==> src/rtl/alu_pkg.sv <==
// Shared definitions for the ALU result stage: NZCV bit positions, skid state
// encoding and the width-independent part of a buffered entry.
package alu_pkg;

    localparam int NZCV_N = 3;
    localparam int NZCV_Z = 2;
    localparam int NZCV_C = 1;
    localparam int NZCV_V = 0;

    typedef enum logic [1:0] {
        ST_EMPTY = 2'd0,
        ST_ONE   = 2'd1,
        ST_FULL  = 2'd2
    } skid_state_t;

    // Packages cannot take parameters, so the WIDTH-dependent data field is
    // prepended by the module that owns WIDTH; everything else lives here.
    typedef struct packed {
        logic [3:0] nzcv;
        logic       sel_err;
        logic       set_flags;
    } entry_meta_t;

endpackage

==> src/rtl/alu_flag_gen.sv <==
// Combinational N/Z flag derivation for one result word.
module alu_flag_gen #(
    parameter int WIDTH = 32
) (
    input  logic [WIDTH-1:0] i_data,
    output logic             o_n,
    output logic             o_z
);

    assign o_n = i_data[WIDTH-1];
    assign o_z = (i_data == '0);

endmodule

==> src/rtl/alu_result_stage.sv <==
// ALU result select stage: picks one of NUM_OPS channel results, derives NZCV,
// and buffers it in a 2-entry skid so in_ready is a registered signal.
module alu_result_stage
    import alu_pkg::*;
#(
    parameter int WIDTH   = 32,
    parameter int NUM_OPS = 9,
    parameter int SEL_W   = $clog2(NUM_OPS)
) (
    input  logic                     clk,
    input  logic                     rst_n,
    input  logic                     in_valid,
    output logic                     in_ready,
    input  logic [SEL_W-1:0]         sel,
    input  logic [NUM_OPS*WIDTH-1:0] results,
    input  logic [NUM_OPS-1:0]       carry_vec,
    input  logic [NUM_OPS-1:0]       ovf_vec,
    input  logic                     set_flags,
    output logic                     out_valid,
    input  logic                     out_ready,
    output logic [WIDTH-1:0]         out_data,
    output logic [3:0]               out_nzcv,
    output logic                     out_sel_err,
    output logic [3:0]               flags_q
);

    typedef struct packed {
        logic [WIDTH-1:0] data;
        entry_meta_t      meta;
    } entry_t;

    skid_state_t      r_state;
    skid_state_t      w_state_nxt;
    entry_t           r_main;
    entry_t           r_skid;
    entry_t           w_new;
    logic [3:0]       r_flags;
    logic             r_in_ready;
    logic             w_accept;
    logic             w_emit;
    logic             w_sel_err;
    logic [WIDTH-1:0] w_data;
    logic             w_c;
    logic             w_v;
    logic             w_n;
    logic             w_z;

    // Out-of-range selects fall back to channel 0 and are tagged.
    always_comb begin
        w_sel_err = (32'(sel) >= NUM_OPS);
        w_data    = results[WIDTH-1:0];
        w_c       = carry_vec[0];
        w_v       = ovf_vec[0];
        for (int k = 1; k < NUM_OPS; k++) begin
            if (!w_sel_err && sel == SEL_W'(k)) begin
                w_data = results[k*WIDTH +: WIDTH];
                w_c    = carry_vec[k];
                w_v    = ovf_vec[k];
            end
        end
    end

    alu_flag_gen #(.WIDTH(WIDTH)) u_flag_gen (
        .i_data (w_data),
        .o_n    (w_n),
        .o_z    (w_z)
    );

    always_comb begin
        w_new                   = '0;
        w_new.data              = w_data;
        w_new.meta.nzcv[NZCV_N] = w_n;
        w_new.meta.nzcv[NZCV_Z] = w_z;
        w_new.meta.nzcv[NZCV_C] = w_c;
        w_new.meta.nzcv[NZCV_V] = w_v;
        w_new.meta.sel_err      = w_sel_err;
        w_new.meta.set_flags    = set_flags;
    end

    assign in_ready = r_in_ready && rst_n;
    assign w_accept = in_valid && in_ready;
    assign w_emit   = out_valid && out_ready;

    always_ff @(posedge clk) begin
        if (!rst_n) r_state <= ST_EMPTY;
        else        r_state <= w_state_nxt;
    end

    always_comb begin
        w_state_nxt = r_state;
        case (r_state)
            ST_EMPTY: if (w_accept) w_state_nxt = ST_ONE;
            ST_ONE: begin
                if (w_accept && !w_emit)      w_state_nxt = ST_FULL;
                else if (w_emit && !w_accept) w_state_nxt = ST_EMPTY;
            end
            ST_FULL:  if (w_emit) w_state_nxt = ST_ONE;
            default:  w_state_nxt = ST_EMPTY;
        endcase
    end

    always_comb begin
        out_valid = (r_state != ST_EMPTY);
    end

    // in_ready is registered from the next state so it never depends on inputs.
    always_ff @(posedge clk) begin
        if (!rst_n) r_in_ready <= 1'b1;
        else        r_in_ready <= (w_state_nxt != ST_FULL);
    end

    always_ff @(posedge clk) begin
        if (!rst_n) begin
            r_main  <= '0;
            r_skid  <= '0;
            r_flags <= '0;
        end else begin
            if (w_emit && r_main.meta.set_flags) r_flags <= r_main.meta.nzcv;
            case (r_state)
                ST_EMPTY: if (w_accept) r_main <= w_new;
                ST_ONE: begin
                    if (w_accept && w_emit) r_main <= w_new;
                    else if (w_accept)      r_skid <= w_new;
                end
                ST_FULL:  if (w_emit) r_main <= r_skid;
                default: ;
            endcase
        end
    end

    assign out_data    = r_main.data;
    assign out_nzcv    = r_main.meta.nzcv;
    assign out_sel_err = r_main.meta.sel_err;
    assign flags_q     = r_flags;

endmodule

==> config.mk <==
export PLATFORM = ihp-sg13g2
export DESIGN_NAME = alu_result_stage
export DESIGN_NICKNAME = d
export VERILOG_FILES = /design/src/rtl/alu_pkg.sv /design/src/rtl/alu_flag_gen.sv /design/src/rtl/alu_result_stage.sv
export SDC_FILE = /design/constraint.sdc
export NUM_CORES = 1
export LEC_CHECK = 0
export BUFFER_PORTS_ARGS = -buffer_cell sg13g2_buf_2
export CAP_MARGIN = 5
export CORE_UTILIZATION = 35
export DETAILED_ROUTE_END_ITERATION = 6
export PLACE_DENSITY = 0.59
export SLEW_MARGIN = 10
export SYNTH_ARGS = -nofsm -noshare
export SYNTH_HDL_FRONTEND = slang
export SYNTH_HIERARCHICAL = 1
export SYNTH_SLANG_ARGS = --single-unit
==> constraint.sdc <==
create_clock -name clk -period 2.6 [get_ports clk]
set_input_delay 0.52 -clock clk [delete_from_list [all_inputs] [get_ports clk]]
set_output_delay 0.52 -clock clk [all_outputs]
set_load 0.01 [all_outputs]
==> impl_metrics.json, run 1 <==
{
  "status": "finished, violations left",
  "violations": "fanout limit",
  "grt_start_max_net_pins": 17,
  "gp_congestion": 0.621,
  "layout.nets": 2013,
  "cts_setup_buffers": 0,
  "ir_drop_mv": 11.9,
  "grt_pass1_vias": 10400,
  "drive_gt1_frac": 0.248,
  "routedWlPerCell_um": 30.4,
  "ios": 358,
  "ant_nets": 0,
  "cts.path.max_buffers": 2,
  "area_delta_synth_final_pct": 31.3,
  "yosysTopAreaCell": "dfrbpq_1",
  "drv_fanout": 1,
  "vias": 10000,
  "drc": 0,
  "endpoint_kind": "register",
  "synth_seq_cells": 83,
  "synthDistinctLibCells": 35,
  "core_sq_mm": 0.0410,
  "layout.cells.non_filler": 1709,
  "cts.htree.levels": 4,
  "antenna_cells": 0,
  "fp.dieW_um": 240,
  "critPathRequiredTime_ns": 2.77,
  "holdWs_ns": 0.290,
  "maxSlewViolCount": 0,
  "start_util": 0.360,
  "finalHoldViolCount": 0,
  "slew_headroom": 0.761,
  "nFillCells": 2660,
  "synth_top_cell_area_share": 0.276,
  "startpoint_type": "primary input",
  "wl_um": 51900,
  "fmax_mhz": 427,
  "seq_area_frac_synth": 0.276,
  "synth_cells": 1207,
  "yosys_warnings": 4,
  "die-area_sq_mm": 0.0577,
  "synth.most_common_cell": "o21ai_1",
  "rows": 53,
  "insertion_delay_ns": 0.29,
  "synth_area_sq_mm": 0.0147,
  "p_leak_nw": 1440,
  "rsz0062_at_grt": "false",
  "holdCritPathClass": "reg -> reg",
  "worst_pin_slew_ns": 0.599,
  "place_hpwl_um": 45500,
  "ctsResizeCount": 0,
  "cp.arrival_ns": 2.51,
  "cap_violations": 0,
  "period_needed_ns": 2.34,
  "fin_crit_sh": 0.901,
  "synth_ff_type": "dfrbpq_1",
  "grt_usage": 0.116,
  "fin_skew_ns": 0.00570,
  "clockRootBuffer": "buf_8",
  "crit_type": "in -> reg",
  "antenna_found_initial": 0,
  "grt_pass1_wl_um": 74900,
  "avgSynthCellArea_sq_um": 12.2,
  "worstPathMaxFanout": 8,
  "p_total_w": 0.00408,
  "synth_common_cells": "o21ai_1, inv_1, a21oi_1",
  "via_per_inst": 5.88,
  "place_area_sq_mm": 0.0185,
  "numCtsBuffers": 17,
  "setup_viol_count_final": 0,
  "place.port_buffers": 357,
  "cts_sinks": 83,
  "drt_iter0_drc": 590,
  "tap_cells": 0,
  "dr.pass1.iters": 5,
  "final_area_sq_mm": 0.0193,
  "clkSlewWorstSetupHoldPaths_ns": 0.03,
  "cts_tree": "built",
  "die_y_um": 240,
  "cts-hold-fix-buffers": 0,
  "synth.area.top_cells": "dfrbpq_1, o21ai_1, a21oi_1",
  "gr-total-overflow": 0,
  "power_density_mw_per_mm2": 211,
  "dp_cells": 1679
}
## per-layer routing
layer / vias to the layer above / routed length, um / track usage
Metal1: 5130 / - / -
Metal2: 4590 / 23500 / 0.252
Metal3: 323 / 26100 / 0.210
Metal4: 3 / 2270 / 0.00666
Metal5: - / 23 / 0
## registers in the layout, summed over array words and instances (netlist names)
register / cells
flags_q: 4
out_data: 32
out_nzcv: 4
out_sel_err: 1
r_in_ready: 1
r_main: 1
r_skid: 38
r_state: 2
## placed cells by master, fill, tap and decap left out, drive strengths merged, types with 9 or more instances in the layout
cell type	n
mux2	34
a221oi	37
a21oi	109
nand3	74
a21o	42
nor3	36
or2	9
buf	554
nor2	49
dfrbpq	83
and2	39
or3	29
inv	136
a22oi	37
tiehi	83
nand2b	17
nand2	90
o21ai	224
## path summary, 6_finish.rpt
check	start	end	slack (ns)	cells past startpoint
min reg2reg	r_skid[9]	r_skid[9]	0.29	2
max	sel[1]	out_nzcv[2]	0.26	15
max reg2reg	r_state[1]	out_data[16]	1.07	6
min	r_skid[9]	r_skid[9]	0.29	2
## through the flow
stage,TNS (ns),util,worst slack [ns]
2_1_floorplan,0,-,0.499
3_3_place_gp,-0.0504,0.452,-0.0504
3_5_place_dp,-0.0339,0.452,-0.0339
4_1_cts,0,0.472,0.286
5_1_grt,0,0.472,0.0896
6_report,0,0.472,0.257
## cells by family after synthesis
kind of cell / count (synthesis) / synth area share
buf+inv: 270 / 0.148
other cells: 1 / 0.000493
compound gates: 449 / 0.305
flops: 83 / 0.276
mux: 34 / 0.0419
simple gates: 370 / 0.229
## critical path, stage by stage
cell and delay, ns:
buf_2 0.11, or2_1 0.23, buf_1 0.19, buf_1 0.11, a21o_1 0.12, o21ai_1 0.04, a221oi_1 0.09, o21ai_1 0.29
inv_1 0.07, nor4_1 0.23, nand4_1 0.15, nor2_1 0.12, mux2_1 0.13, nor2_1 0.04, nor3_1 0.08
## cell type report
| type | instances | area (sq um) | area share |
|---|---|---|---|
| timing repair buffer | 537 | 4700 | 0.243 |
| inverter | 123 | 671 | 0.0347 |
| sequential | 83 | 4070 | 0.210 |
| tie | 83 | 602 | 0.0311 |
| multi-input combinational | 853 | 8480 | 0.438 |
| clock inverter | 13 | 70.8 | 0.00366 |
| clock buffer | 17 | 749 | 0.0387 |
## report_power, final
part	internal (W)	switching [W]	total, W
Sequential	0.00182	0.0000287	0.00185
Combinational	0.000378	0.000495	0.000873
Clock	0.000935	0.000420	0.00136
Note: power is estimated with default switching activity, not from simulation.
==> run 2, diff against run 1 <==
CELL_PAD_IN_SITES_DETAIL_PLACEMENT = 0   (was unset)
CELL_PAD_IN_SITES_GLOBAL_PLACEMENT = 1   (was unset)
CORE_MARGIN = 25   (was unset)
PLACE_DENSITY = 0.78   (was 0.59)
==> run 2 against run 1 <==
Net effect:
- the run still ends with fanout limit unresolved
- highest routed layer unchanged
- first-iteration DRC count increased by 19%
- clock-buffer cell count unchanged
- core utilization increased by 0.56 points
- cell count increased by 0.35%
- die area increased by 13%
- sequential power about the same
- register-to-register slack improved by 0.04 ns
- sequential cell count unchanged
==> impl_metrics.json, run 2 (same netlist as run 1, synthesis figures left out) <==
{
  "layout.cells.non_filler": 1715,
  "core_sq_mm": 0.0410,
  "r2r_end": "out_data[26]",
  "numCtsBuffers": 17,
  "grt_start_max_net_pins": 17,
  "cts_setup_buffers": 0,
  "sequentialPowerShare": 0.452,
  "path_delay_family": "simple AND/OR/NAND/NOR gates",
  "ant_nets": 0,
  "fmax_mhz": 423,
  "largest_reg_flops": 38,
  "critPathRequiredTime_ns": 2.76,
  "worst_pin_slew_ns": 0.400,
  "grt_pass1_wl_um": 78800,
  "holdCritPathClass": "reg -> reg",
  "maxSlewViolCount": 0,
  "clkSlewWorstSetupHoldPaths_ns": 0.03,
  "ir_drop_mv": 5.11,
  "p_clk_frac": 0.331,
  "fin_skew_ns": 0.00585,
  "internal_power_w": 0.00315,
  "routedWlPerCell_um": 32.3,
  "swShare": 0.230,
  "fin_crit_sh": 0.910,
  "power_density_mw_per_mm2": 209,
  "grt_usage": 0.110,
  "via_per_inst": 5.87,
  "finalHoldViolCount": 0,
  "startpoint_type": "primary input",
  "clockRootBuffer": "buf_8",
  "endpoint_kind": "register",
  "slew_headroom": 0.840,
  "wl_um": 55400,
  "fp.dieW_um": 255,
  "ios": 358,
  "insertion_delay_ns": 0.30,
  "vias": 10100,
  "drv_fanout": 1,
  "slowest_stage": "nor2b_1",
  "cts-hold-fix-buffers": 0,
  "cp.arrival_ns": 2.53,
  "layout.nets": 2019,
  "pre_cts_slack_ns": -0.0654,
  "die-area_sq_mm": 0.0651,
  "r2r_cells": 7,
  "period_needed_ns": 2.36,
  "cap_violations": 0,
  "cts_sinks": 83,
  "switchingPower_w": 0.000942,
  "drt_iter0_drc": 703,
  "final_common_cell": "buf_2",
  "worst_slack_ns": 0.235,
  "top_register": "r_skid",
  "rrSetupSlack_ns": 1.11,
  "dp_cells": 1685,
  "cts.htree.levels": 4,
  "p_leak_nw": 1430,
  "status": "finished, violations left",
  "cts.path.max_buffers": 2,
  "critPathMaxStageDelay_ns": 0.22,
  "ctsResizeCount": 0,
  "p_comb_frac": 0.217,
  "crit_type": "in -> reg",
  "place_hpwl_um": 49300,
  "metal3_usage": 0.192,
  "antenna_found_initial": 0,
  "start_util": 0.360,
  "dr.pass1.iters": 4,
  "rows": 53,
  "path_buf_inv": 5,
  "tap_cells": 0,
  "area_delta_synth_final_pct": 32.9,
  "rsz0062_at_grt": "false",
  "cts_tree": "built",
  "use_metal4": 0.00598,
  "setup_viol_count_final": 0,
  "global_route.peak_usage_layer": "Metal2",
  "gr-total-overflow": 0,
  "gp_congestion": 0.638,
  "reg2reg_from": "r_state[1]",
  "grt_pass1_vias": 10600,
  "place.port_buffers": 357,
  "use_metal2": 0.247,
  "final_cell_mix": "buf_2, o21ai_1, inv_1",
  "whs_path_depth": 2,
  "worstPathMaxFanout": 6,
  "violations": "fanout limit",
  "drc": 0,
  "drive_gt1_frac": 0.258,
  "crit_path_cell_trace": "buf_2 -> nor2b_1 -> nand2_1 -> buf_4 -> buf_1 -> buf_1 -> o21ai_1 -> a221oi_1 -> o21ai_1 -> inv_1 -> nor4_2 -> nand4_1 -> nor2_1 -> mux2_1 -> nor2_1 -> nor3_1",
  "hp-start": "r_skid[32]",
  "hold_end": "r_skid[32]",
  "die_y_um": 255,
  "antenna_cells": 0
}
run 2: changes by cell type in the layout (fill, tap and decap cells not counted), sizes merged:
cell,before,now
buf,554,560
run 2: worst max-delay path by stage:
stage	depth (start not counted)	end	startpoint	slack (ns)
6_report	16	out_nzcv[2]	sel[0]	0.24
5_1_grt	16	out_nzcv[2]	sel[1]	0.04
4_1_cts	16	out_nzcv[2]	sel[1]	0.24
3_5_place_dp	16	out_nzcv[2]	sel[1]	-0.07
3_3_place_gp	16	out_nzcv[2]	sel[1]	-0.05
2_1_floorplan	15	out_nzcv[2]	sel[0]	0.50
run 2: power by group through the flow:
stage | registers [W] | logic (W) | clock network (W)
CTS | 0.00185 | 0.000886 | 0.00138
finish | 0.00185 | 0.000887 | 0.00135
global route | 0.00186 | 0.000983 | 0.00143
floorplan | 0.00185 | 0.000489 | 0
global placement | 0.00186 | 0.000874 | 0
detailed placement | 0.00187 | 0.000882 | 0
run 2: routing by layer:
metal	up-vias	routed length, um
Metal5	-	62
Metal4	8	2590
Metal3	324	26600
Metal1	5146	-
Metal2	4593	26100
run 2: metrics by stage:
| stage | total power, W | instance area [sq um] | hold WS [ns] | TNS, ns | util |
|---|---|---|---|---|---|
| finish | 0.00409 | 19600 | 0.291 | 0 | 0.478 |
| global route | 0.00427 | 19600 | 0.304 | 0 | 0.478 |
| CTS | 0.00411 | 19600 | 0.290 | 0 | 0.478 |
| detailed placement | 0.00275 | 18800 | 0.282 | -0.0654 | 0.458 |
| global placement | 0.00274 | 18700 | 0.277 | -0.0524 | 0.458 |
| floorplan | 0.00234 | 15300 | 0.268 | 0 | - |
run 2: cell type report:
class | count | area, sq um
Sequential cell | 83 | 4070
Timing Repair Buffer | 543 | 4930
Clock inverter | 13 | 70.8
Tie cell | 83 | 602
Multi-Input combinational cell | 853 | 8480
Fill cell | 2613 | 21400
Clock buffer | 17 | 749
Inverter | 123 | 671
run 2: tightest hold or removal path, cell delays in order, from the launching register on:
cell	delay (ns)
dfrbpq_1	0.18
nand3_1	0.04
o21ai_1	0.04
==> run 3, diff against run 2 <==
RECOVER_POWER = 100   (was unset)
==> run 3 against run 2 <==
Net effect:
- the run still ends with fanout limit unresolved
- core utilization fell by 0.33 points
- hold slack barely moved
- sequential share of layout area rose by 0.15 points
- non-clock buffer count did not move
- final area fell by 0.69%
- sequential power barely moved
- critical endpoint unchanged
- largest cell class unchanged
- largest power group unchanged
- highest routed layer unchanged
==> impl_metrics.json, run 3 (same netlist as run 1, synthesis figures left out) <==
{
  "status": "finished, violations left",
  "violations": "fanout limit",
  "worstPathMaxFanout": 8,
  "crit_type": "in -> reg",
  "routedWlPerCell_um": 32.2,
  "cts-hold-fix-buffers": 0,
  "wl_um": 55300,
  "rows": 53,
  "cts.path.max_buffers": 2,
  "cp.arrival_ns": 2.58,
  "die-area_sq_mm": 0.0651,
  "holdWs_ns": 0.291,
  "cap_violations": 0,
  "finalHoldViolCount": 0,
  "p_clk_frac": 0.332,
  "swShare": 0.230,
  "period_needed_ns": 2.42,
  "cts_tree": "built",
  "switchingPower_w": 0.000937,
  "area_delta_synth_final_pct": 32.0,
  "p_comb_frac": 0.214,
  "slew_headroom": 0.846,
  "via_per_inst": 5.88,
  "utilization": 0.474,
  "insertion_delay_ns": 0.30,
  "start_util": 0.360,
  "endpoint_kind": "register",
  "cts_sinks": 83,
  "dr.pass1.iters": 5,
  "grt_start_max_net_pins": 17,
  "final_cell_mix": "buf_2, o21ai_1, buf_1",
  "rsz0062_at_grt": "false",
  "place.port_buffers": 357,
  "die_y_um": 255,
  "cts_setup_buffers": 0,
  "slowest_stage": "nor3_1",
  "antenna_found_initial": 0,
  "drt_iter0_drc": 712,
  "gp_congestion": 0.638,
  "cts.htree.levels": 4,
  "p_leak_nw": 1440,
  "holdCritPathClass": "reg -> reg",
  "gr-total-overflow": 0,
  "nFillCells": 2641,
  "top_register": "r_skid",
  "ant_nets": 0,
  "maxSlewViolCount": 0,
  "worst_pin_slew_ns": 0.385,
  "power_density_mw_per_mm2": 209,
  "final_common_cell": "buf_2",
  "fp.dieW_um": 255,
  "fin_skew_ns": 0.00608,
  "ios": 358,
  "startpoint_type": "primary input",
  "drv_fanout": 1,
  "fin_crit_sh": 0.932,
  "clkSlewWorstSetupHoldPaths_ns": 0.03,
  "grt_usage": 0.110,
  "crit_path_cell_trace": "buf_1 -> buf_8 -> buf_1 -> nor3_1 -> buf_8 -> buf_1 -> buf_8 -> a22oi_1 -> o21ai_1 -> inv_1 -> nor4_1 -> nand4_1 -> nor2_1 -> mux2_1 -> nor2_1 -> nor3_1",
  "place_hpwl_um": 49300,
  "numCtsBuffers": 17,
  "vias": 10100,
  "internal_power_w": 0.00313,
  "critPathRequiredTime_ns": 2.76,
  "sequentialPowerShare": 0.454,
  "setup_viol_count_final": 0,
  "grt_pass1_wl_um": 78800,
  "antenna_cells": 0,
  "largest_reg_flops": 38,
  "core_sq_mm": 0.0410,
  "fmax_mhz": 413,
  "ir_drop_mv": 4.44,
  "layout.nets": 2019,
  "tap_cells": 0,
  "clockRootBuffer": "buf_8",
  "critPathMaxStageDelay_ns": 0.22,
  "grt_pass1_vias": 10600,
  "drc": 0,
  "drive_gt1_frac": 0.224,
  "ctsResizeCount": 0
}
[run 3: cell count changes in the layout (fill, tap and decap cells not counted)]
cell and change:
buf_1 +56, buf_2 -53, buf_4 -3, nor3_1 +1, nor3_2 -1, nor4_1 +1
nor4_2 -1
[run 3: layout make-up]
cell class                 count  area (sq um)  area share
multi-input combinational    853          8460       0.435
timing repair buffer         543          4820       0.248
sequential                    83          4070       0.209
clock buffer                  17           749      0.0386
inverter                     123           671      0.0345
tie                           83           602      0.0310
clock inverter                13          70.8     0.00364
[run 3: power by group through the flow]
stage | clock network [W] | logic (W) | registers (W)
CTS | 0.00138 | 0.000886 | 0.00185
finish | 0.00135 | 0.000872 | 0.00185
global placement | 0 | 0.000874 | 0.00186
floorplan | 0 | 0.000489 | 0.00185
detailed placement | 0 | 0.000882 | 0.00187
global route | 0.00143 | 0.000967 | 0.00185
[run 3: path summary, 6_finish.rpt]
kind / from / to / slack [ns] / cells past startpoint
max: sel[2] / out_nzcv[2] / 0.18 / 16
min: r_skid[36] / r_skid[36] / 0.29 / 2
min reg2reg: r_skid[36] / r_skid[36] / 0.29 / 2
max reg2reg: r_state[1] / out_data[26] / 1.11 / 7
[run 3: per-layer routing]
layer	vias to the layer above	wire [um]	GRT usage
Metal1	5147	-	-
Metal2	4617	26100	0.247
Metal3	314	26700	0.192
Metal4	10	2460	0.00598
Metal5	-	73	0
[run 3: worst max-delay path: cells and delay by family]
family / cells / cell delay, ns
and+or+nand+nor: 6 / 0.77
muxes: 1 / 0.12
buffers and inverters: 7 / 0.95
AOI/OAI and AO/OA: 2 / 0.22
[run 3: metrics by stage]
stage	TNS [ns]	total power, W	worst slack (ns)	area, sq um	instances
2_1_floorplan	0	0.00234	0.499	15300	1289
3_3_place_gp	-0.0524	0.00274	-0.0524	18700	1684
3_5_place_dp	-0.0654	0.00275	-0.0654	18800	1685
4_1_cts	0	0.00411	0.243	19600	1715
5_1_grt	0	0.00425	0.0340	19400	1715
6_report	0	0.00407	0.178	19400	1715
